This design was run with a modified .lib file in place of the original IHP SG13G2 PDK's. Gate delays, capacitances and power were changed (see the excerpt below), so these are not the results of the original IHP SG13G2. The PDK's .lef, .gds and wire RC files are unchanged.

## config.mk

```make
export PLATFORM = ihp-sg13g2
export DESIGN_NAME = tdc_meas_ctrl
export DESIGN_NICKNAME = d
export VERILOG_FILES = /design/src/rtl/tdc_meas_ctrl.sv
export SDC_FILE = /design/constraint.sdc
export NUM_CORES = 1
export LEC_CHECK = 0
export BUFFER_PORTS_ARGS = -buffer_cell sg13g2_buf_2
export CAP_MARGIN = 5
export CORE_MARGIN = 24
export CORE_UTILIZATION = 35
export DETAILED_ROUTE_END_ITERATION = 16
export GPL_ROUTABILITY_DRIVEN = 0
export LIB_FILES = /design/modified/sg13g2_stdcell_typ_1p20V_25C.lib
export REMOVE_ABC_BUFFERS = 1
export SETUP_SLACK_MARGIN = 0.5
export SYNTH_ARGS = -nofsm -noshare
export SYNTH_HDL_FRONTEND = slang
export SYNTH_SLANG_ARGS = --single-unit
```

## constraint.sdc

```tcl
create_clock -name clk -period 2.4 [get_ports clk]
set_input_delay 0.36 -clock clk [delete_from_list [all_inputs] [get_ports clk]]
set_output_delay 0.36 -clock clk [all_outputs]
set_load 0.02 [all_outputs]
```

## src/rtl/tdc_meas_ctrl.sv

```systemverilog
`default_nettype none
// ============================================================================
//  Module   : tdc_meas_ctrl
//  Purpose  : Measurement sequencer around a three-step ring-oscillator TDC.
//             Enables the core (tdc_start), waits for the asynchronous stop
//             event, lets the latch/step cascade settle, captures the code and
//             repeats for 2^LOG2_AVG measurements. The batch average, minimum,
//             maximum and a sticky timeout flag are returned over valid/ready.
//  Ports    : clk, reset (async, active-high)
//             arm                     - one-cycle batch request (IDLE only)
//             tdc_stop, tdc_code      - asynchronous stop level / TDC result
//             tdc_start               - core enable, high in RUN and SETTLE
//             busy                    - high whenever not IDLE
//             res_valid, res_ready    - result handshake
//             res_avg/min/max/timeout - batch result, held while valid
//  Revision : 1.0 - initial release
// ============================================================================
module tdc_meas_ctrl #(
    parameter int CODE_W      = 6,
    parameter int SETTLE_CYC  = 8,
    parameter int RECOVER_CYC = 4,
    parameter int LOG2_AVG    = 2,
    parameter int TIMEOUT_CYC = 255
) (
    input  logic              clk,
    input  logic              reset,
    input  logic              arm,
    input  logic              tdc_stop,
    input  logic [CODE_W-1:0] tdc_code,
    output logic              tdc_start,
    output logic              busy,
    output logic              res_valid,
    input  logic              res_ready,
    output logic [CODE_W-1:0] res_avg,
    output logic [CODE_W-1:0] res_min,
    output logic [CODE_W-1:0] res_max,
    output logic              res_timeout
);

    localparam int ACC_W = CODE_W + LOG2_AVG;
    localparam int CNT_W = LOG2_AVG + 1;
    localparam int TMO_W = $clog2(TIMEOUT_CYC + 1);
    localparam int SET_W = $clog2(SETTLE_CYC + 1);
    localparam int REC_W = $clog2(RECOVER_CYC + 1);

    localparam logic [2:0] c_st_idle    = 3'd0;
    localparam logic [2:0] c_st_run     = 3'd1;
    localparam logic [2:0] c_st_settle  = 3'd2;
    localparam logic [2:0] c_st_capture = 3'd3;
    localparam logic [2:0] c_st_recover = 3'd4;
    localparam logic [2:0] c_st_out     = 3'd5;

    // Terminal counts: each counter starts at 0 in the first cycle of its state.
    localparam logic [TMO_W-1:0] c_tmo_last = TMO_W'(TIMEOUT_CYC - 1);
    localparam logic [SET_W-1:0] c_set_last = SET_W'(SETTLE_CYC - 1);
    localparam logic [REC_W-1:0] c_rec_last = REC_W'(RECOVER_CYC - 1);
    localparam logic [CNT_W-1:0] c_batch    = CNT_W'(1 << LOG2_AVG);

    logic [2:0]        r_state;
    logic              r_sync1, r_sync2, r_sync_d;
    logic [ACC_W-1:0]  r_acc;
    logic [CNT_W-1:0]  r_cnt;
    logic [CODE_W-1:0] r_min, r_max;
    logic              r_tmo_flag;
    logic              r_meas_tmo;
    logic [TMO_W-1:0]  r_tmo_cnt;
    logic [SET_W-1:0]  r_set_cnt;
    logic [REC_W-1:0]  r_rec_cnt;
    logic [CODE_W-1:0] r_res_avg, r_res_min, r_res_max;
    logic              r_res_tmo;

    logic              w_stop_rise;
    logic [CODE_W-1:0] w_code;

    // Two-flop synchronizer plus edge-detect flop on the asynchronous stop.
    always_ff @(posedge clk or posedge reset) begin
        if (reset) begin
            r_sync1  <= 1'b0;
            r_sync2  <= 1'b0;
            r_sync_d <= 1'b0;
        end else begin
            r_sync1  <= tdc_stop;
            r_sync2  <= r_sync1;
            r_sync_d <= r_sync2;
        end
    end

    // A stop that is already high when RUN begins produces no edge here.
    assign w_stop_rise = r_sync2 & ~r_sync_d;

    // A timed-out measurement contributes the full-scale code.
    assign w_code = r_meas_tmo ? {CODE_W{1'b1}} : tdc_code;

    always_ff @(posedge clk or posedge reset) begin
        if (reset) begin
            r_state    <= c_st_idle;
            r_acc      <= '0;
            r_cnt      <= '0;
            r_min      <= '1;
            r_max      <= '0;
            r_tmo_flag <= 1'b0;
            r_meas_tmo <= 1'b0;
            r_tmo_cnt  <= '0;
            r_set_cnt  <= '0;
            r_rec_cnt  <= '0;
            r_res_avg  <= '0;
            r_res_min  <= '0;
            r_res_max  <= '0;
            r_res_tmo  <= 1'b0;
        end else begin
            case (r_state)
                c_st_idle: begin
                    if (arm) begin
                        r_acc      <= '0;
                        r_cnt      <= '0;
                        r_min      <= '1;
                        r_max      <= '0;
                        r_tmo_flag <= 1'b0;
                        r_meas_tmo <= 1'b0;
                        r_tmo_cnt  <= '0;
                        r_state    <= c_st_run;
                    end
                end
                c_st_run: begin
                    // Stop edge has priority over an expiring timeout.
                    if (w_stop_rise) begin
                        r_set_cnt <= '0;
                        r_state   <= c_st_settle;
                    end else if (r_tmo_cnt == c_tmo_last) begin
                        r_meas_tmo <= 1'b1;
                        r_tmo_flag <= 1'b1;
                        r_state    <= c_st_capture;
                    end else begin
                        r_tmo_cnt <= r_tmo_cnt + TMO_W'(1);
                    end
                end
                c_st_settle: begin
                    if (r_set_cnt == c_set_last) begin
                        r_state <= c_st_capture;
                    end else begin
                        r_set_cnt <= r_set_cnt + SET_W'(1);
                    end
                end
                c_st_capture: begin
                    r_acc     <= r_acc + ACC_W'(w_code);
                    r_min     <= (w_code < r_min) ? w_code : r_min;
                    r_max     <= (w_code > r_max) ? w_code : r_max;
                    r_cnt     <= r_cnt + CNT_W'(1);
                    r_rec_cnt <= '0;
                    r_state   <= c_st_recover;
                end
                c_st_recover: begin
                    // Counter saturates at its terminal value; exit also waits
                    // for the synchronized stop to fall so the next RUN can see
                    // a fresh rising edge.
                    if (r_rec_cnt != c_rec_last) begin
                        r_rec_cnt <= r_rec_cnt + REC_W'(1);
                    end else if (!r_sync2) begin
                        if (r_cnt == c_batch) begin
                            r_res_avg <= r_acc[LOG2_AVG +: CODE_W];
                            r_res_min <= r_min;
                            r_res_max <= r_max;
                            r_res_tmo <= r_tmo_flag;
                            r_state   <= c_st_out;
                        end else begin
                            r_tmo_cnt  <= '0;
                            r_meas_tmo <= 1'b0;
                            r_state    <= c_st_run;
                        end
                    end
                end
                c_st_out: begin
                    if (res_ready) begin
                        r_state <= c_st_idle;
                    end
                end
                default: r_state <= c_st_idle;
            endcase
        end
    end

    assign tdc_start   = (r_state == c_st_run) || (r_state == c_st_settle);
    assign busy        = (r_state != c_st_idle);
    assign res_valid   = (r_state == c_st_out);
    assign res_avg     = r_res_avg;
    assign res_min     = r_res_min;
    assign res_max     = r_res_max;
    assign res_timeout = r_res_tmo;

endmodule
`default_nettype wire

```

## ihp-sg13g2_excerpts/config.mk

```make
# From ihp-sg13g2/config.mk (excerpt)
# A value set with ?= is a default, which the design's own settings replace.
export DONT_USE_CELLS += \
sg13g2_lgcp_1 \
sg13g2_sighold \
sg13g2_slgcp_1 \
sg13g2_dfrbp_2
export MIN_ROUTING_LAYER    ?= Metal2
export MAX_ROUTING_LAYER    ?= Metal5
```

## ihp-sg13g2_excerpts/tech.lef

```lef
# From ihp-sg13g2/lef/sg13g2_tech.lef (excerpt)
LAYER Metal1
  TYPE ROUTING ;
  DIRECTION HORIZONTAL ;
  PITCH 0.42 ;
  WIDTH 0.16 ;
END Metal1
LAYER Metal2
  TYPE ROUTING ;
  DIRECTION VERTICAL ;
  PITCH 0.48 ;
  WIDTH 0.20 ;
END Metal2
LAYER Metal3
  TYPE ROUTING ;
  DIRECTION HORIZONTAL ;
  PITCH 0.42 ;
  WIDTH 0.20 ;
END Metal3
LAYER Metal4
  TYPE ROUTING ;
  DIRECTION VERTICAL ;
  PITCH 0.48 ;
  WIDTH 0.20 ;
END Metal4
LAYER Metal5
  TYPE ROUTING ;
  DIRECTION HORIZONTAL ;
  PITCH 0.42 ;
  WIDTH 0.20 ;
END Metal5
# From ihp-sg13g2/lef/sg13g2_stdcell.lef (excerpt)
SITE CoreSite
  CLASS CORE ;
  SIZE 0.48 BY 3.78 ;
END CoreSite
```

## ihp-sg13g2_excerpts/setRC.tcl

```tcl
# From ihp-sg13g2/setRC.tcl (excerpt)
# kohm/um and pF/um, for estimates until the routed wires are extracted.
set_layer_rc -layer Metal2 -resistance 2.53519E-03 -capacitance 1.69121E-04
set_layer_rc -layer Metal3 -resistance 1.54329E-03 -capacitance 1.82832E-04
set_layer_rc -layer Metal4 -resistance 6.31424E-04 -capacitance 1.66454E-04
set_layer_rc -layer Metal5 -resistance 6.84051E-04 -capacitance 8.57431E-05
set_wire_rc -signal -resistance 2.07259E-03 -capacitance 1.73072E-04
set_wire_rc -clock -resistance 2.48603E-03 -capacitance 1.44812E-04
```

## ihp-sg13g2_excerpts/modified/cells.lib

```liberty
/* Modified .lib (not the original IHP SG13G2 values) */
/* Excerpt of the modified library that the flow read. It holds, for a selection of cell families,
   the type with the most total area after synthesis of the first run. It also covers part of the
   worst setup path after synthesis of the first run. Delay tables are given for some arcs of that
   path, cut to the rows and columns near its slews and loads. Where several tables fit an arc's
   edges, the slowest sets its delay; tables that set no delay on this path are left out. Further
   tables are examples, with their first few index points only. Everything else is left out. */
/* /design/modified/sg13g2_stdcell_typ_1p20V_25C.lib (modified) */
library (sg13g2_stdcell_typ_1p20V_25C) {
  delay_model : table_lookup;
  capacitive_load_unit (1,pf);
  leakage_power_unit : "1pW";
  time_unit : "1ns";
  voltage_unit : "1V";
  nom_voltage : 1.2;
  power_lut_template (POWER_7x7ds1) {
    variable_1 : input_transition_time;
    variable_2 : total_output_net_capacitance;
  }
  lu_table_template (TIMING_DELAY_7x7ds1) {
    variable_1 : input_net_transition;
    variable_2 : total_output_net_capacitance;
  }
  power_lut_template (passive_POWER_7x1ds1) {
    variable_1 : input_transition_time;
  }
  cell (sg13g2_a21o_1) {
    area : 12.7008;
    pin (X) {
      direction : "output";
      function : "((A1*A2)+B1)";
      max_capacitance : 0.3;
      timing () {
        related_pin : "A2";
        timing_sense : positive_unate;
        timing_type : combinational;
        when : "!B1";
        cell_fall (TIMING_DELAY_7x7ds1) {
          index_1 ("0.0966, 0.174");
          index_2 ("0.001, 0.0234");
          values ( \
            "0.142348, 0.212697", \
            "0.165837, 0.237672" \
          );
        }
      }
    }
    pin (A1) {
      direction : "input";
      capacitance : 0.00211971;
      rise_capacitance : 0.00211378;
      fall_capacitance : 0.00212565;
    }
    pin (A2) {
      direction : "input";
      capacitance : 0.00218973;
      rise_capacitance : 0.00222408;
      fall_capacitance : 0.00215536;
    }
    pin (B1) {
      direction : "input";
      capacitance : 0.00205267;
      rise_capacitance : 0.00210285;
      fall_capacitance : 0.0020025;
    }
  }
  cell (sg13g2_a21oi_1) {
    area : 9.072;
    cell_leakage_power : 112.187;
    pin (Y) {
      direction : "output";
      function : "!((A1*A2)+B1)";
      max_capacitance : 0.3;
    }
    pin (A1) {
      direction : "input";
      capacitance : 0.00235086;
      rise_capacitance : 0.00232902;
      fall_capacitance : 0.0023727;
    }
    pin (A2) {
      direction : "input";
      capacitance : 0.0023786;
      rise_capacitance : 0.00241474;
      fall_capacitance : 0.00234246;
    }
    pin (B1) {
      direction : "input";
      capacitance : 0.00224507;
      rise_capacitance : 0.00230006;
      fall_capacitance : 0.00219008;
    }
  }
  cell (sg13g2_and2_1) {
    area : 9.072;
    cell_leakage_power : 162.38;
    pin (X) {
      direction : "output";
      function : "(A*B)";
      max_capacitance : 0.3;
      timing () {
        related_pin : "A";
        timing_sense : positive_unate;
        timing_type : combinational;
        cell_rise (TIMING_DELAY_7x7ds1) {
          index_1 ("0.0186, 0.0966, 0.174");
          index_2 ("0.001, 0.0234, 0.039");
          values ( \
            "0.0722643, 0.147239, 0.194876", \
            "0.107351, 0.183387, 0.23094", \
            "0.130376, 0.207313, 0.255112" \
          );
        }
      }
    }
    pin (A) {
      direction : "input";
      capacitance : 0.00203405;
      rise_capacitance : 0.0020355;
      fall_capacitance : 0.00203259;
    }
    pin (B) {
      direction : "input";
      capacitance : 0.0020289;
      rise_capacitance : 0.0020716;
      fall_capacitance : 0.00198619;
    }
  }
  cell (sg13g2_buf_1) {
    area : 7.2576;
    cell_leakage_power : 91.5631;
    pin (X) {
      direction : "output";
      function : "A";
      max_capacitance : 0.3;
    }
    pin (A) {
      direction : "input";
      capacitance : 0.00194652;
      rise_capacitance : 0.00197175;
      fall_capacitance : 0.00192128;
    }
  }
  cell (sg13g2_buf_16) {
    area : 45.36;
    pin (X) {
      direction : "output";
      function : "A";
      max_capacitance : 4.8;
      timing () {
        related_pin : "A";
        timing_sense : positive_unate;
        timing_type : combinational;
        cell_fall (TIMING_DELAY_7x7ds1) {
          index_1 ("0.0186, 0.0966");
          index_2 ("0.001, 0.3744");
          values ( \
            "0.0738538, 0.151585", \
            "0.117184, 0.196429" \
          );
        }
      }
    }
    pin (A) {
      direction : "input";
      capacitance : 0.0146629;
      rise_capacitance : 0.0149088;
      fall_capacitance : 0.014417;
    }
  }
  cell (sg13g2_dfrbpq_1) {
    area : 48.9888;
    cell_leakage_power : 755.564;
    pin (Q) {
      direction : "output";
      function : "IQ";
      max_capacitance : 0.3;
      timing () {
        related_pin : "CLK";
        timing_sense : non_unate;
        timing_type : rising_edge;
        cell_rise (TIMING_DELAY_7x7ds1) {
          index_1 ("0.0186, 0.0966, 0.174");
          index_2 ("0.001, 0.0234");
          values ( \
            "0.19539, 0.276945", \
            "0.242354, 0.324627", \
            "0.27444, 0.356563" \
          );
        }
      }
    }
    pin (CLK) {
      direction : "input";
      capacitance : 0.00254811;
      rise_capacitance : 0.0027318;
      fall_capacitance : 0.00233379;
      internal_power () {
        rise_power (passive_POWER_7x1ds1) {
          index_1 ("0.0186, 0.0966, 0.174");
          values ( \
            "0.0108259, 0.0104473, 0.0104732" \
          );
        }
      }
    }
    pin (D) {
      direction : "input";
      capacitance : 0.00130605;
      rise_capacitance : 0.00129677;
      fall_capacitance : 0.00131534;
    }
    pin (RESET_B) {
      direction : "input";
      capacitance : 0.00467973;
      rise_capacitance : 0.00468886;
      fall_capacitance : 0.00467211;
    }
    ff (IQ,IQN) {
      clear : "RESET_B'";
      clocked_on : "CLK";
      next_state : "D";
    }
  }
  cell (sg13g2_inv_1) {
    area : 5.4432;
    cell_leakage_power : 61.7431;
    pin (Y) {
      direction : "output";
      function : "!(A)";
      max_capacitance : 0.3;
      timing () {
        related_pin : "A";
        timing_sense : negative_unate;
        timing_type : combinational;
        cell_rise (TIMING_DELAY_7x7ds1) {
          index_1 ("0.0186, 0.0966");
          index_2 ("0.001, 0.0234");
          values ( \
            "0.0234438, 0.0967825", \
            "0.0454101, 0.145212" \
          );
        }
      }
    }
    pin (A) {
      direction : "input";
      capacitance : 0.00203589;
      rise_capacitance : 0.00207263;
      fall_capacitance : 0.00199915;
    }
  }
  cell (sg13g2_mux2_1) {
    area : 18.144;
    cell_leakage_power : 342.411;
    pin (X) {
      direction : "output";
      function : "(!S*A0)+(S*A1)";
      max_capacitance : 0.3;
      timing () {
        related_pin : "A0";
        timing_sense : positive_unate;
        timing_type : combinational;
        cell_rise (TIMING_DELAY_7x7ds1) {
          index_1 ("0.0186, 0.0966, 0.174");
          index_2 ("0.001, 0.0234");
          values ( \
            "0.0707639, 0.134018", \
            "0.102573, 0.166126", \
            "0.12422, 0.188572" \
          );
        }
      }
    }
    pin (A0) {
      direction : "input";
      capacitance : 0.00272494;
      rise_capacitance : 0.00276655;
      fall_capacitance : 0.00268332;
    }
    pin (A1) {
      direction : "input";
      capacitance : 0.00282692;
      rise_capacitance : 0.00286836;
      fall_capacitance : 0.00278547;
    }
    pin (S) {
      direction : "input";
      capacitance : 0.0049493;
      rise_capacitance : 0.00499466;
      fall_capacitance : 0.00490395;
    }
  }
  cell (sg13g2_nand2_1) {
    area : 7.2576;
    cell_leakage_power : 75.5584;
    pin (Y) {
      direction : "output";
      function : "!(A*B)";
      max_capacitance : 0.3;
      internal_power () {
        related_pin : "B";
        rise_power (POWER_7x7ds1) {
          index_1 ("0.0186, 0.0966, 0.174");
          index_2 ("0.001, 0.0234");
          values ( \
            "0.00235932, 0.00253777", \
            "0.00217481, 0.00237313", \
            "0.00231552, 0.00229854" \
          );
        }
      }
    }
    pin (A) {
      direction : "input";
      capacitance : 0.00271277;
      rise_capacitance : 0.00275198;
      fall_capacitance : 0.00267357;
    }
    pin (B) {
      direction : "input";
      capacitance : 0.00279943;
      rise_capacitance : 0.00291027;
      fall_capacitance : 0.00268859;
    }
  }
  cell (sg13g2_nand4_1) {
    area : 10.8864;
    pin (Y) {
      direction : "output";
      function : "!(A*B*C*D)";
      max_capacitance : 0.3;
      timing () {
        related_pin : "C";
        timing_sense : negative_unate;
        timing_type : combinational;
        cell_fall (TIMING_DELAY_7x7ds1) {
          index_1 ("0.0186, 0.0966");
          index_2 ("0.001, 0.0234");
          values ( \
            "0.12512, 0.40624", \
            "0.165647, 0.453621" \
          );
        }
      }
    }
    pin (A) {
      direction : "input";
      capacitance : 0.00269877;
      rise_capacitance : 0.00272832;
      fall_capacitance : 0.00266921;
    }
    pin (B) {
      direction : "input";
      capacitance : 0.00282972;
      rise_capacitance : 0.00292056;
      fall_capacitance : 0.00273887;
    }
    pin (C) {
      direction : "input";
      capacitance : 0.00284733;
      rise_capacitance : 0.00295011;
      fall_capacitance : 0.00274454;
    }
    pin (D) {
      direction : "input";
      capacitance : 0.00281938;
      rise_capacitance : 0.00293399;
      fall_capacitance : 0.00270477;
    }
  }
  cell (sg13g2_nor2_1) {
    area : 7.2576;
    cell_leakage_power : 103.654;
    pin (Y) {
      direction : "output";
      function : "!(A+B)";
      max_capacitance : 0.3;
    }
    pin (A) {
      direction : "input";
      capacitance : 0.0026758;
      rise_capacitance : 0.00265072;
      fall_capacitance : 0.00270088;
    }
    pin (B) {
      direction : "input";
      capacitance : 0.00256877;
      rise_capacitance : 0.00263364;
      fall_capacitance : 0.0025039;
    }
  }
  cell (sg13g2_nor3_1) {
    area : 9.072;
    pin (Y) {
      direction : "output";
      function : "!(A+B+C)";
      max_capacitance : 0.3;
      timing () {
        related_pin : "A";
        timing_sense : negative_unate;
        timing_type : combinational;
        cell_fall (TIMING_DELAY_7x7ds1) {
          index_1 ("0.0966, 0.174, 0.3294");
          index_2 ("0.001, 0.0234");
          values ( \
            "0.0908688, 0.193536", \
            "0.119322, 0.249149", \
            "0.158378, 0.333706" \
          );
        }
      }
    }
    pin (A) {
      direction : "input";
      capacitance : 0.00264966;
      rise_capacitance : 0.00261371;
      fall_capacitance : 0.0026856;
    }
    pin (B) {
      direction : "input";
      capacitance : 0.00265959;
      rise_capacitance : 0.00265113;
      fall_capacitance : 0.00266805;
    }
    pin (C) {
      direction : "input";
      capacitance : 0.00255091;
      rise_capacitance : 0.00261904;
      fall_capacitance : 0.00248278;
    }
  }
  cell (sg13g2_o21ai_1) {
    area : 9.072;
    cell_leakage_power : 127.906;
    pin (Y) {
      direction : "output";
      function : "!((A1+A2)*B1)";
      max_capacitance : 0.3;
      timing () {
        related_pin : "A2";
        timing_sense : negative_unate;
        timing_type : combinational;
        cell_rise (TIMING_DELAY_7x7ds1) {
          index_1 ("0.0186, 0.0966, 0.174");
          index_2 ("0.001, 0.0234");
          values ( \
            "0.0561444, 0.207709", \
            "0.0843815, 0.241912", \
            "0.1042, 0.275323" \
          );
        }
      }
      internal_power () {
        related_pin : "B1";
        rise_power (POWER_7x7ds1) {
          index_1 ("0.0186, 0.0966");
          index_2 ("0.001, 0.0234, 0.039");
          values ( \
            "0.00314157, 0.00409425, 0.00408011", \
            "0.00285707, 0.00365642, 0.00372871" \
          );
        }
      }
    }
    pin (A1) {
      direction : "input";
      capacitance : 0.00343898;
      rise_capacitance : 0.00353346;
      fall_capacitance : 0.0033445;
    }
    pin (A2) {
      direction : "input";
      capacitance : 0.00340741;
      rise_capacitance : 0.00359809;
      fall_capacitance : 0.00321673;
    }
    pin (B1) {
      direction : "input";
      capacitance : 0.00327382;
      rise_capacitance : 0.00336561;
      fall_capacitance : 0.00318203;
    }
  }
  cell (sg13g2_or2_1) {
    area : 9.072;
    cell_leakage_power : 90.767;
    pin (X) {
      direction : "output";
      function : "(A+B)";
      max_capacitance : 0.3;
      timing () {
        related_pin : "A";
        timing_sense : positive_unate;
        timing_type : combinational;
        cell_rise (TIMING_DELAY_7x7ds1) {
          index_1 ("0.0186, 0.0966");
          index_2 ("0.001, 0.0234");
          values ( \
            "0.0631307, 0.137022", \
            "0.104754, 0.179231" \
          );
        }
      }
    }
    pin (A) {
      direction : "input";
      capacitance : 0.00232062;
      rise_capacitance : 0.00231174;
      fall_capacitance : 0.0023295;
    }
    pin (B) {
      direction : "input";
      capacitance : 0.00215929;
      rise_capacitance : 0.00220802;
      fall_capacitance : 0.00211055;
    }
  }
  cell (sg13g2_xnor2_1) {
    area : 14.5152;
    cell_leakage_power : 173.343;
    pin (Y) {
      direction : "output";
      function : "!(A^B)";
      max_capacitance : 0.3;
      timing () {
        related_pin : "A";
        timing_sense : non_unate;
        timing_type : combinational;
        cell_rise (TIMING_DELAY_7x7ds1) {
          index_1 ("0.0186, 0.0966, 0.174");
          index_2 ("0.001, 0.0234, 0.039");
          values ( \
            "0.0630995, 0.216241, 0.320563", \
            "0.0950478, 0.253556, 0.3583", \
            "0.114895, 0.285786, 0.391434" \
          );
        }
      }
    }
    pin (A) {
      direction : "input";
      capacitance : 0.00410391;
      rise_capacitance : 0.00412814;
      fall_capacitance : 0.00407968;
    }
    pin (B) {
      direction : "input";
      capacitance : 0.00371447;
      rise_capacitance : 0.00373002;
      fall_capacitance : 0.00369892;
    }
  }
}
```

Results with the modified .lib:
* The excerpt's cells in the synthesized netlist of the first run
Cells by type:
- dfrbpq_1 | number 65, area 3184.3 um^2
- o21ai_1 | number 82, area 743.9 um^2
- nand2_1 | number 53, area 384.7 um^2
- a21oi_1 | number 29, area 263.1 um^2
- nor2_1 | number 27, area 196.0 um^2
- inv_1 | number 27, area 147.0 um^2
- a21o_1 | number 11, area 139.7 um^2
- nor3_1 | number 15, area 136.1 um^2
- mux2_1 | number 6, area 108.9 um^2
- buf_1 | number 13, area 94.3 um^2
- buf_16 | number 2, area 90.7 um^2
- and2_1 | number 8, area 72.6 um^2
- nand4_1 | number 6, area 65.3 um^2
- or2_1 | number 4, area 36.3 um^2
- xnor2_1 | number 2, area 29.0 um^2
- types not in the excerpt (17) | number 64, area 714.5 um^2
- all cells | number 414, area 6406.3 um^2

* Worst setup path after synthesis of the first run, arc by arc
OpenSTA, ideal clock, no wires.
Start of the path: kind input -> register, input arrival 0.3600 ns
Arcs:
- buf_16 | pins A -> X, edges fall -> fall, input slew 0.0000 ns, load 0.0258 pF, arc delay 0.0687 ns, arrival at the output 0.4287 ns
- nand4_1 | pins D -> Y, edges fall -> rise, input slew 0.0237 ns, load 0.0030 pF, arc delay 0.0666 ns, arrival at the output 0.4952 ns
- nand4_1 | pins C -> Y, edges rise -> fall, input slew 0.0702 ns, load 0.0080 pF, arc delay 0.2415 ns, arrival at the output 0.7368 ns
- a21oi_1 | pins A2 -> Y, edges fall -> rise, input slew 0.2020 ns, load 0.0079 pF, arc delay 0.1629 ns, arrival at the output 0.8996 ns
- nor3_1 | pins A -> Y, edges rise -> fall, input slew 0.1171 ns, load 0.0057 pF, arc delay 0.1216 ns, arrival at the output 1.0212 ns
- o21ai_1 | pins A2 -> Y, edges fall -> rise, input slew 0.0831 ns, load 0.0102 pF, arc delay 0.1441 ns, arrival at the output 1.1653 ns
- nand2_2 | pins B -> Y, edges rise -> fall, input slew 0.1405 ns, load 0.0146 pF, arc delay 0.1603 ns, arrival at the output 1.3256 ns
- a21o_1 | pins A2 -> X, edges fall -> fall, input slew 0.1103 ns, load 0.0023 pF, arc delay 0.1506 ns, arrival at the output 1.4762 ns
- a221oi_1 | pins B2 -> Y, edges fall -> rise, input slew 0.0286 ns, load 0.0013 pF, arc delay 0.1228 ns, arrival at the output 1.5990 ns
End of the path: data arrival time 1.5990 ns, data required time 2.2253 ns, slack 0.6263 ns

Results with the modified .lib:
==> key figures, run 1 <==
Run status
  • Outcome: complete, but fails checks
  • Failing checks: fanout limit

Synth
  • Synth Area per Inst: approximately 15 um^2
  • Post-synthesis sequential area ratio: between 40 and 50%
  • Synth unique cells: 32
  • Synth Instances: ~410
  • Share of the synthesized area in the top cell type: slightly below 50%
  • Syn Std Cell Area: between 6000 and 7000 um^2
  • Synth area leaders: dfrbpq_1 50%, o21ai_1 12%, nand2_1 6.0%
  • Ys Warns: 1
  • FF+latch count, synth: 65
  • Post-synth top area cell: dfrbpq_1

Setup path
  • Crit. End Element: flip-flop
  • Crit path kind: flip-flop to flip-flop
  • Worst Setup SP: r_meas_tmo$_DFFE_PP0P_
  • Critical-path cell list: buf_4 -> or2_2 -> a221oi_1 -> buf_1 -> nor4_2 -> nor2_1 -> nand2_2 -> a21o_1 -> a221oi_1
  • Startpoint Class: flip-flop
  • Critical Path AT: a little over 2 ns
  • Slowest-stage cell, CP: dfrbpq_2
  • Crit path max fanout: 7
  • Cell mode on critical path: a221oi_1
  • Max stage delay on crit path: between 0.2 and 0.3 ns
  • FF-to-FF Start: r_meas_tmo$_DFFE_PP0P_
  • CP endpoint: r_acc[6]$_DFFE_PP0P_
  • Critical path required time: 2.60 ns
  • Worst reg-to-reg path cell count: 9
  • R2R Path End: r_acc[6]$_DFFE_PP0P_
  • Worst reg2reg setup slack: 0.58 ns

STA
  • Tmin final: approximately 1.8 ns
  • Setup TNS: 0 ns
  • Fmax: about 550 MHz
  • RSZ-0062 raised after global routing: true
  • Post-route clock skew: 0.008917 ns
  • Max-fanout violation count: 1
  • Setup ws final: 0.5848 ns
  • Slew margin rel.: roughly 86%
  • Fin. max-slew vios: 0
  • Final Hold Fails: 0
  • Fin crit share: between 70% and 80%
  • Setup violators final: 0
  • Worst slew pin tran: roughly 0.34 ns

Clocking
  • Worst-Skew Late Latency: 0.38 ns
  • TritonCTS buffer count: 17
  • Clock sink total: 65
  • CTS H-tree lvls: 4
  • CTS Root Cell: buf_4
  • CTS clock-pin slew for the worst setup and hold paths: 0.04 ns
  • Cts hold-fix bufs: 0
  • Clock Tree Buf Depth: 2
  • CTS tree: done

Cells and area
  • Post-layout util: around two fifths
  • Commonest non-fill, non-tap cells in the layout: 82 x o21ai_1, 62 x dfrbpq_1, 51 x nand2_1, 51 x buf_2, 45 x buf_1
  • Nets: a little over 500
  • Diodes inserted: 0
  • Fill count: ~1100
  • Most common cell after layout, fill and taps aside: o21ai_1
  • Area Overhead vs Synth: 15.32%
  • Share of cells above drive strength 1: 17.75%

Route
  • Wire per inst: 23.48 um
  • Drt drc: 0
  • Drt pass-1 iters: 4
  • Drt first-iter violations: 133
  • WL final: around 12000 um
  • Vias after detailed routing: ~3100
  • Vias per inst: about 6.2
  • Routed Antenna Nets: 0

Global routing
  • Vias in the first global route: ~3000
  • Remaining Overflow, GRT: 0
  • First-pass GRT wire length: ~19000 um
  • Initial antenna violation count: 0
  • Total Routing Usage GR: a little under 5%
  • Largest net degree at the start of global routing: 17

Power
  • Static Leak: about 720 nW
  • Sw Share: between 20% and 30%
  • Switch Pwr: around 0.96 mW
  • Total power draw: 4.001 mW
  • Clock network power share: 28.7%
  • Cell Pwr Density: 541.6 nW/um^2
  • Part of the power in registers: 46.7%
  • VDD IR max: approximately 5900 uV
  • Comb power frac: about a quarter
  • Internal: between 3 and 4 mW

Floorplanning
  • Chip height: about 180 um
  • Die Wd: around 180 um
  • Top Ports: 33
  • Row cnt: 35
  • TAP cells: 0
  • Die area: ~34000 um^2
  • Area of the core: 17840 um^2
  • Initial Util: around 36%

Min path
  • Tightest Hold Check Type: primary input to flip-flop
  • Hold path cells: 1

Run
  • Max-cap viol count: 0

Placed design
  • DP Worst Slack: ~0.35 ns
  • Final HPWL DP: between 8000 and 9000 um
  • Number of port buffers: 32
cell usage after synthesis:
| library cell | instances |
|---|---|
| o21ai_1 | 82 |
| dfrbpq_1 | 65 |
| nand2_1 | 53 |
| a21oi_1 | 29 |
| inv_1 | 27 |
| nor2_1 | 27 |
| nor3_1 | 15 |
| nand3_1 | 14 |
| buf_1 | 13 |
| a21o_1 | 11 |
| a22oi_1 | 9 |
| nand2b_1 | 9 |
| and2_1 | 8 |
| mux2_1 | 6 |
| nand4_1 | 6 |
| a221oi_1 | 5 |
| nor2b_1 | 5 |
| and3_1 | 4 |
| buf_4 | 4 |
| or2_1 | 4 |
| or2_2 | 3 |
| buf_16 | 2 |
| nor4_1 | 2 |
| or3_1 | 2 |
| xnor2_1 | 2 |
| and4_1 | 1 |
| buf_2 | 1 |
| buf_8 | 1 |
| inv_2 | 1 |
| mux2_2 | 1 |
| nand2_2 | 1 |
| nor3_2 | 1 |
power groups by stage:
stage / clock network [mW] / logic [mW] / registers [mW]
2_1_floorplan: 0 / 0.660 / 1.87
3_3_place_gp: 0 / 0.912 / 1.88
3_5_place_dp: 0 / 0.937 / 1.88
4_1_cts: 1.17 / 0.955 / 1.86
5_1_grt: 1.22 / 1.10 / 1.89
6_report: 1.15 / 0.988 / 1.87
cell families after synthesis:
kind of cell	count (synthesis)	share of synthesized area, %
buffers and inverters	49	6.712
muxes	7	2.011
DFF	65	49.71
and+or+nand+nor	155	20.56
AOI/OAI and AO/OA	136	20.56
xor gates and xnor gates	2	0.4532
state kept, by name (all words and copies together) (netlist names), 3 cells and up:
name,count
r_cnt,3
r_set_cnt,4
res_avg,6
r_min,6
r_state,3
r_max,6
r_acc,8
res_min,6
res_max,6
r_tmo_cnt,8
r_rec_cnt,3
worst min path at each step:
stage | start | endpoint | slack, ns
after floorplan | r_sync1$_DFF_PP0_ | r_sync2$_DFF_PP0_ | 0.23
after global placement | r_sync1$_DFF_PP0_ | r_sync2$_DFF_PP0_ | 0.23
after detailed placement | r_sync1$_DFF_PP0_ | r_sync2$_DFF_PP0_ | 0.24
after CTS | tdc_stop | r_sync1$_DFF_PP0_ | 0.07
after global routing | tdc_stop | r_sync1$_DFF_PP0_ | 0.06
final | tdc_stop | r_sync1$_DFF_PP0_ | 0.09
area by class of cell:
type	count	area (um^2)	share of cell area [%]
flip-flops and latches	65	3190	43.17
clock buffers	32	528.0	7.146
multi-input cells	300	2847	38.53
inverters	28	156.0	2.112
repair buffers	82	667.7	9.037
timing repair:
item / CTS / global route
gates cloned: 0 / 0
setup buffers: 6 / 4
resized for setup: 3 / 17
setup endpoints to repair: 8 / 11
pin swaps: 3 / 8
critical path, delay by kind of cell, from the launching register on:
kind,cells,cell delay [ns]
flops,1,0.28
buf+inv,2,0.28
simple gates,4,0.57
compound gates,3,0.52
through the flow:
stage	std cells	instance area [um^2]	hold slack [ns]
3_3_place_gp	465	6711	0.2344
4_1_cts	503	7299	0.07372
5_1_grt	507	7388	0.05792
6_report	507	7388	0.09128
2_1_floorplan	393	6131	0.2305
3_5_place_dp	465	6711	0.2421
per-layer routing:
layer	up-vias	share of wire, %	track usage [%]	routed length (um)
Metal1	1664	-	-	-
Metal2	1404	53	11.81	6280
Metal3	55	46	8.182	5446
Metal4	2	1.5	0	175
Metal5	-	0.034	0	4
No activity file was read; power rests on OpenSTA's default activity.
==> run 2: changes to the inputs <==
==> constraint.sdc (replaced) <==
create_clock -name clk -period 1.5 [get_ports clk]
set_input_delay 0.225 -clock clk [delete_from_list [all_inputs] [get_ports clk]]
set_output_delay 0.225 -clock clk [all_outputs]
set_load 0.02 [all_outputs]
Results with the modified .lib:
==> run 2 against run 1 <==
  * The run ends with fanout limit, setup timing unresolved
  * Total power is 97% higher
  * Sequential power is 61% higher
  * Non-clock buffer count is 136 higher
  * Worst hold slack better by 0.13 ns
  * Highest routed layer is now Metal4
  * Maximum frequency is 2.4% lower
  * Cell area is 33% higher
  * Largest cell class unchanged
==> key figures, run 2 (synthesized netlist as in run 1, its figures left out) <==
Power
  • Sw Share: 24.60% (+0.50 points)
  • Part of the power in registers: 38.2% (-8.5 points)
  • Static Leak: 610.8 nW (-15%)
  • Internal: 5.941 mW (+96%)
  • Switch Pwr: 1.939 mW (+100%)
  • Clock network power share: 23.3% (-5.4 points)
  • Cell Pwr Density: 800.5 nW/um^2 (+48%)
  • Comb power frac: 38.5% (+14 points)
  • VDD IR max: 40980 uV (+590%)

Setup path
  • Worst Setup SP: r_acc[2]$_DFFE_PP0P_
  • Critical-path cell list: buf_1 -> or2_2 -> a221oi_1 -> buf_1 -> nor3_2 -> o21ai_1 -> nand2_2 -> buf_2 -> mux2_2 -> o21ai_1
  • Startpoint Class: flip-flop
  • Critical path required time: 1.72 ns (-0.88 ns)
  • R2R Path End: r_acc[7]$_DFFE_PP0P_
  • Crit path max fanout: 5 (-2)
  • Worst reg-to-reg path cell count: 10 (+1)
  • Crit. End Element: flip-flop
  • Worst path buffer plus inverter count: 3 (+1)
  • Critical Path AT: 2.08 ns (+0.06 ns)
  • FF-to-FF Start: r_acc[2]$_DFFE_PP0P_
  • Slowest-stage cell, CP: dfrbpq_2
  • Max stage delay on crit path: 0.27 ns (about the same)
  • Worst reg2reg setup slack: -0.36 ns (-0.94 ns)
  • Crit path max-delay family: compound AO/OA/AOI/OAI gates
  • Crit path kind: flip-flop to flip-flop

STA
  • Fin. max-slew vios: 0 (unchanged)
  • Post-route clock skew: 0.003621 ns (-0.005296 ns)
  • Hold_ws: 0.2203 ns (+0.1290 ns)
  • Worst slew pin tran: 0.3712 ns (+0.02694 ns)
  • Max-fanout violation count: 1 (unchanged)
  • Setup ws final: -0.3596 ns (-0.9444 ns)
  • Slew margin rel.: 85.20% (-1.1 points)
  • Final Hold Fails: 0 (unchanged)
  • Tmin final: 1.860 ns (+0.04443 ns)
  • Fin crit share: 124.0% (+48 points)
  • Setup violators final: 22 (+22)
  • RSZ-0062 raised after global routing: true
  • Fmax: 537.7 MHz (-2.4%)

Cells and area
  • Most common cell after layout, fill and taps aside: buf_1
  • Post-Layout Inst Area: 9845 um^2 (+33%)
  • Biggest regs: r_acc x8, r_tmo_cnt x8
  • Fill count: 941 (-16%)
  • Nets: 641 (+27%)
  • Diodes inserted: 0 (unchanged)
  • Area Overhead vs Synth: 53.67%
  • Multi-input combinational cell area: 3148 um^2 (+11%)
  • Commonest non-fill, non-tap cells in the layout: 122 x buf_1, 82 x o21ai_1, 58 x buf_2, 56 x buf_8, 34 x dfrbpq_2
  • Share of cells above drive strength 1: 39.19% (+21 points)
  • Register Area: 3246 um^2 (+1.8%)
  • Non-Filler Instances: 643 (+27%)
  • Post-layout util: 55.17% (+14 points)

Run status
  • Failing checks: fanout limit, setup timing
  • Outcome: complete, but fails checks

Route
  • Vias after detailed routing: 3836 (+23%)
  • Drt first-iter violations: 246 (+85%)
  • WL final: 15540 um (+31%)
  • Drt drc: 0 (unchanged)
  • Vias per inst: 5.966 (-3.2%)
  • Drt pass-1 iters: 4 (unchanged)
  • Routed Antenna Nets: 0 (unchanged)
  • Wire per inst: 24.16 um (+2.9%)

Global routing
  • Largest net degree at the start of global routing: 17 (unchanged)
  • Initial antenna violation count: 0 (unchanged)
  • Vias in the first global route: 3641 (+18%)
  • First-pass GRT wire length: 22790 um (+20%)
  • Total Routing Usage GR: 5.808% (+0.91 points)
  • Remaining Overflow, GRT: 0 (unchanged)

Min path
  • Tightest Hold Check Type: primary input to flip-flop
  • Worst Hold Endpoint: r_max[5]$_DFFE_PP0P_
  • Hold Startpoint: tdc_code[5]
  • Hold path cells: 3 (+2)

Placed design
  • Post-DP Area: 7181 um^2 (+7.0%)
  • Final HPWL DP: 9703 um (+9.1%)
  • DP Worst Slack: -0.3780 ns (-0.7261 ns)
  • Number of port buffers: 32 (unchanged)
  • # placed instances: 525 (+13%)

Floorplanning
  • TAP cells: 0 (unchanged)
  • Die Wd: 183.3 um (unchanged)
  • Die area: 33600 um^2 (unchanged)
  • Area of the core: 17840 um^2 (unchanged)
  • Row cnt: 35 (unchanged)
  • Initial Util: 35.90% (unchanged)
  • Top Ports: 33 (unchanged)
  • Chip height: 183.3 um (unchanged)

Clocking
  • Clock Tree Buf Depth: 2 (unchanged)
  • CTS clock-pin slew for the worst setup and hold paths: 0.04 ns (about the same)
  • CTS Root Cell: buf_4
  • Worst-Skew Late Latency: 0.38 ns (about the same)
  • CTS tree: done
  • Clock sink total: 65 (unchanged)
  • CTS H-tree lvls: 4 (unchanged)
  • TritonCTS buffer count: 17 (unchanged)

Run
  • Max-cap viol count: 0 (unchanged)
[run 2: cell count changes in the layout (fill, tap and decap cells not counted), sizes merged]
cell / before / now
buf: 114 / 249
dlygate4sd3: 0 / 1
[run 2: worst min-delay path: stages]
cell	delay (ns)
buf_2	0.09
nor2_1	0.10
o21ai_1	0.10
[run 2: power groups by stage]
| stage | clock, mW | sequential (mW) | combinational (mW) |
|---|---|---|---|
| after global routing | 1.94 | 3.05 | 3.25 |
| after floorplan | 0 | 2.98 | 1.06 |
| after CTS | 1.86 | 2.99 | 2.62 |
| after detailed placement | 0 | 2.98 | 1.79 |
| final | 1.83 | 3.01 | 3.03 |
| after global placement | 0 | 2.97 | 1.75 |
[run 2: cell type report]
type	count	share of cell area, %
sequential	65	32.97
multi-input combinational	300	31.98
timing repair buffer	218	27.92
clock buffer	32	5.363
inverter	28	1.769
[run 2: how the worst max path moves through the flow]
stage	to	slack, ns	depth (start not counted)
floorplan	res_avg[0]$_DFFE_PP0P_	-0.99	5
global placement	r_acc[4]$_DFFE_PP0P_	-0.34	11
detailed placement	r_acc[4]$_DFFE_PP0P_	-0.38	11
CTS	r_acc[5]$_DFFE_PP0P_	-0.24	11
global route	r_acc[4]$_DFFE_PP0P_	-0.50	11
finish	r_acc[7]$_DFFE_PP0P_	-0.36	10
[run 2: per-stage QoR]
stage / TNS [ns] / total power [mW]
6_report: -1.765 / 7.880
5_1_grt: -5.215 / 8.237
4_1_cts: -1.413 / 7.462
3_5_place_dp: -4.661 / 4.771
3_3_place_gp: -4.244 / 4.716
2_1_floorplan: -39.03 / 4.040
[run 2: timing repair]
action | CTS | global route
hold buffers | 1 | 0
resized for setup | 145 | 85
setup endpoints to repair | 65 | 83
pin swaps | 52 | 53
setup buffers | 53 | 32
endpoints found under the hold margin | 1 | 0
[run 2: routing by layer]
| layer | wire [um] | vias to the layer above | global-route usage [%] |
|---|---|---|---|
| Metal4 | 785 | 0 | 0 |
| Metal1 | - | 1945 | - |
| Metal5 | 0 | - | 0 |
| Metal3 | 6116 | 145 | 8.976 |
| Metal2 | 8636 | 1746 | 14.93 |
==> run 3: changes to the inputs <==
--- a/config.mk
+++ b/config.mk
@@ -12,6 +12,7 @@
 export DETAILED_ROUTE_END_ITERATION = 16
 export GPL_ROUTABILITY_DRIVEN = 0
 export LIB_FILES = /design/modified/sg13g2_stdcell_typ_1p20V_25C.lib
+export PLACE_DENSITY_LB_ADDON = 0.1
 export REMOVE_ABC_BUFFERS = 1
 export SETUP_SLACK_MARGIN = 0.5
 export SYNTH_ARGS = -nofsm -noshare
Results with the modified .lib:
==> run 3 against run 2 <==
  * The run still ends with fanout limit, setup timing unresolved
  * Wire length decreased by 6.1%
  * Clock power about the same
  * Utilization decreased by 0.64 points
  * Die area unchanged
  * Final cell count decreased by 2.2%
  * Global-route usage increased by 0.070 points
  * Critical path depth decreased by 1
  * Worst hold slack improved by 0.013 ns
  * Total power decreased by 0.20%
==> key figures, run 3 (synthesized netlist as in run 1, its figures left out) <==
Run status
  • Outcome: complete, but fails checks
  • Failing checks: fanout limit, setup timing

Floorplanning
  • Area of the core: 17840 um^2 (unchanged)
  • TAP cells: 0 (unchanged)
  • Chip height: 183.3 um (unchanged)
  • Top Ports: 33 (unchanged)
  • Row cnt: 35 (unchanged)
  • Die area: 33600 um^2 (unchanged)
  • Initial Util: 35.90% (unchanged)
  • Die Wd: 183.3 um (unchanged)

Cells and area
  • Commonest non-fill, non-tap cells in the layout: 102 x buf_1, 82 x o21ai_1, 61 x buf_2, 60 x buf_8, 37 x dfrbpq_1
  • Area Overhead vs Synth: 51.88%
  • Diodes inserted: 0 (unchanged)
  • Post-layout util: 54.53% (-0.64 points)
  • Non-Filler Instances: 629 (-2.2%)
  • Share of cells above drive strength 1: 38.16% (-1.0 points)
  • Most common cell after layout, fill and taps aside: buf_1
  • Register Area: 3235 um^2 (-0.34%)
  • Biggest regs: r_acc x8, r_tmo_cnt x8
  • Nets: 627 (-2.2%)
  • Fill count: 1022 (+8.6%)
  • Multi-input combinational cell area: 3114 um^2 (-1.1%)

Global routing
  • Initial antenna violation count: 0 (unchanged)
  • Remaining Overflow, GRT: 0 (unchanged)
  • First-pass GRT wire length: 22800 um (about the same)
  • Largest net degree at the start of global routing: 17 (unchanged)
  • Total Routing Usage GR: 5.879% (+0.070 points)
  • Vias in the first global route: 3543 (-2.7%)

Route
  • Routed Antenna Nets: 0 (unchanged)
  • Wire per inst: 23.19 um (-4.0%)
  • Drt drc: 0 (unchanged)
  • Vias per inst: 5.693 (-4.6%)
  • Metal2 wire length: 8239 um (-4.6%)
  • Metal3 wire len: 6049 um (-1.1%)
  • Vias after detailed routing: 3581 (-6.6%)
  • WL final: 14590 um (-6.1%)
  • Metal4 routed WL: 298 um (-62%)
  • Drt first-iter violations: 209 (-15%)
  • Drt pass-1 iters: 4 (unchanged)

Clocking
  • CTS clock-pin slew for the worst setup and hold paths: 0.04 ns (about the same)
  • Clock sink total: 65 (unchanged)
  • CTS H-tree lvls: 4 (unchanged)
  • Worst-Skew Late Latency: 0.37 ns (about the same)
  • Clock Tree Buf Depth: 2 (unchanged)
  • CTS tree: done
  • TritonCTS buffer count: 17 (unchanged)
  • CTS Root Cell: buf_4

STA
  • Fmax: 582.9 MHz (+8.4%)
  • Setup ws final: -0.2157 ns (+0.1440 ns)
  • Worst slew pin tran: 0.3348 ns (-0.03641 ns)
  • Fin crit share: 114.4% (-9.6 points)
  • Slew margin rel.: 86.65% (+1.5 points)
  • Max-fanout violation count: 1 (unchanged)
  • Final Hold Fails: 0 (unchanged)
  • Post-route clock skew: 0.004739 ns (+0.001118 ns)
  • RSZ-0062 raised after global routing: true
  • Fin. max-slew vios: 0 (unchanged)
  • Setup violators final: 12 (-45%)
  • Setup TNS: -1.009 ns (+0.7564 ns)
  • Tmin final: 1.716 ns (-0.1440 ns)

Setup path
  • Crit. End Element: flip-flop
  • Crit path kind: flip-flop to flip-flop
  • Critical path required time: 1.69 ns (-0.03 ns)
  • Critical Path AT: 1.91 ns (-0.17 ns)
  • Crit path max fanout: 4 (-1)
  • Startpoint Class: flip-flop

Placed design
  • Final HPWL DP: 10020 um (+3.3%)
  • DP Worst Slack: -0.4394 ns (-0.06140 ns)
  • Number of port buffers: 32 (unchanged)
  • # placed instances: 534 (+1.7%)

Power
  • Cell Pwr Density: 808.2 nW/um^2 (+0.97%)
  • Static Leak: 602.4 nW (-1.4%)
  • Total power draw: 7.865 mW (-0.20%)
  • VDD IR max: 17970 uV (-56%)

Run
  • Max-cap viol count: 0 (unchanged)

Min path
  • Tightest Hold Check Type: primary input to flip-flop
==> run 3: worst max-delay path: stages (launching register included) <==
cell      delay [ns]
dfrbpq_2        0.25
nand4_1         0.16
nand4_1         0.12
buf_2           0.14
a21oi_2         0.09
nor4_2          0.29
nor3_1          0.15
a21oi_1         0.13
a21oi_2         0.05
a221oi_1        0.15
==> run 3: cell type report <==
| type | instances | share of cell area [%] |
|---|---|---|
| multi-input combinational | 300 | 32.00 |
| clock buffer | 32 | 5.426 |
| timing repair buffer | 204 | 27.54 |
| sequential | 65 | 33.25 |
| inverter | 28 | 1.790 |
==> run 3: metrics by stage <==
step	area, um^2	hold WS, ns
floorplan	6131	0.2305
global placement	7252	0.2394
detailed placement	7252	0.2355
CTS	9054	0.1819
global route	9731	0.2381
finish	9731	0.2336
==> run 3: worst paths after layout <==
path	start	to	slack (ns)	cells past startpoint
max	r_acc[2]$_DFFE_PP0P_	r_acc[6]$_DFFE_PP0P_	-0.22	9
min	tdc_code[5]	r_max[5]$_DFFE_PP0P_	0.23	3
max reg2reg	r_acc[2]$_DFFE_PP0P_	r_acc[6]$_DFFE_PP0P_	-0.22	9
min reg2reg	r_sync1$_DFF_PP0_	r_sync2$_DFF_PP0_	0.25	0
max in group asynchronous	reset	r_min[0]$_DFFE_PP1P_	0.70	4
min in group asynchronous	reset	r_acc[6]$_DFFE_PP0P_	0.40	3
==> run 3: metal layers <==
| layer | global-route usage [%] | share of wire, % | vias to the layer above |
|---|---|---|---|
| Metal1 | - | - | 1907 |
| Metal5 | 0 | 0 | - |
| Metal2 | 15.07 | 56 | 1605 |
| Metal3 | 9.111 | 41 | 67 |
| Metal4 | 0 | 2.0 | 2 |
==> run 3: where the power goes <==
group | internal (mW) | switching (mW)
clock network | 1.35 | 0.498
logic | 1.84 | 1.20
registers | 2.79 | 0.188
total | 5.98 | 1.88
==> run 3: what timing repair did <==
action                                  4_1_cts  5_1_grt
setup buffers                                42       20
endpoints found under the hold margin         1        0
endpoints found under the setup margin       67       84
resized for setup                           146       73
hold buffers                                  1        0
pin swaps                                    55       43
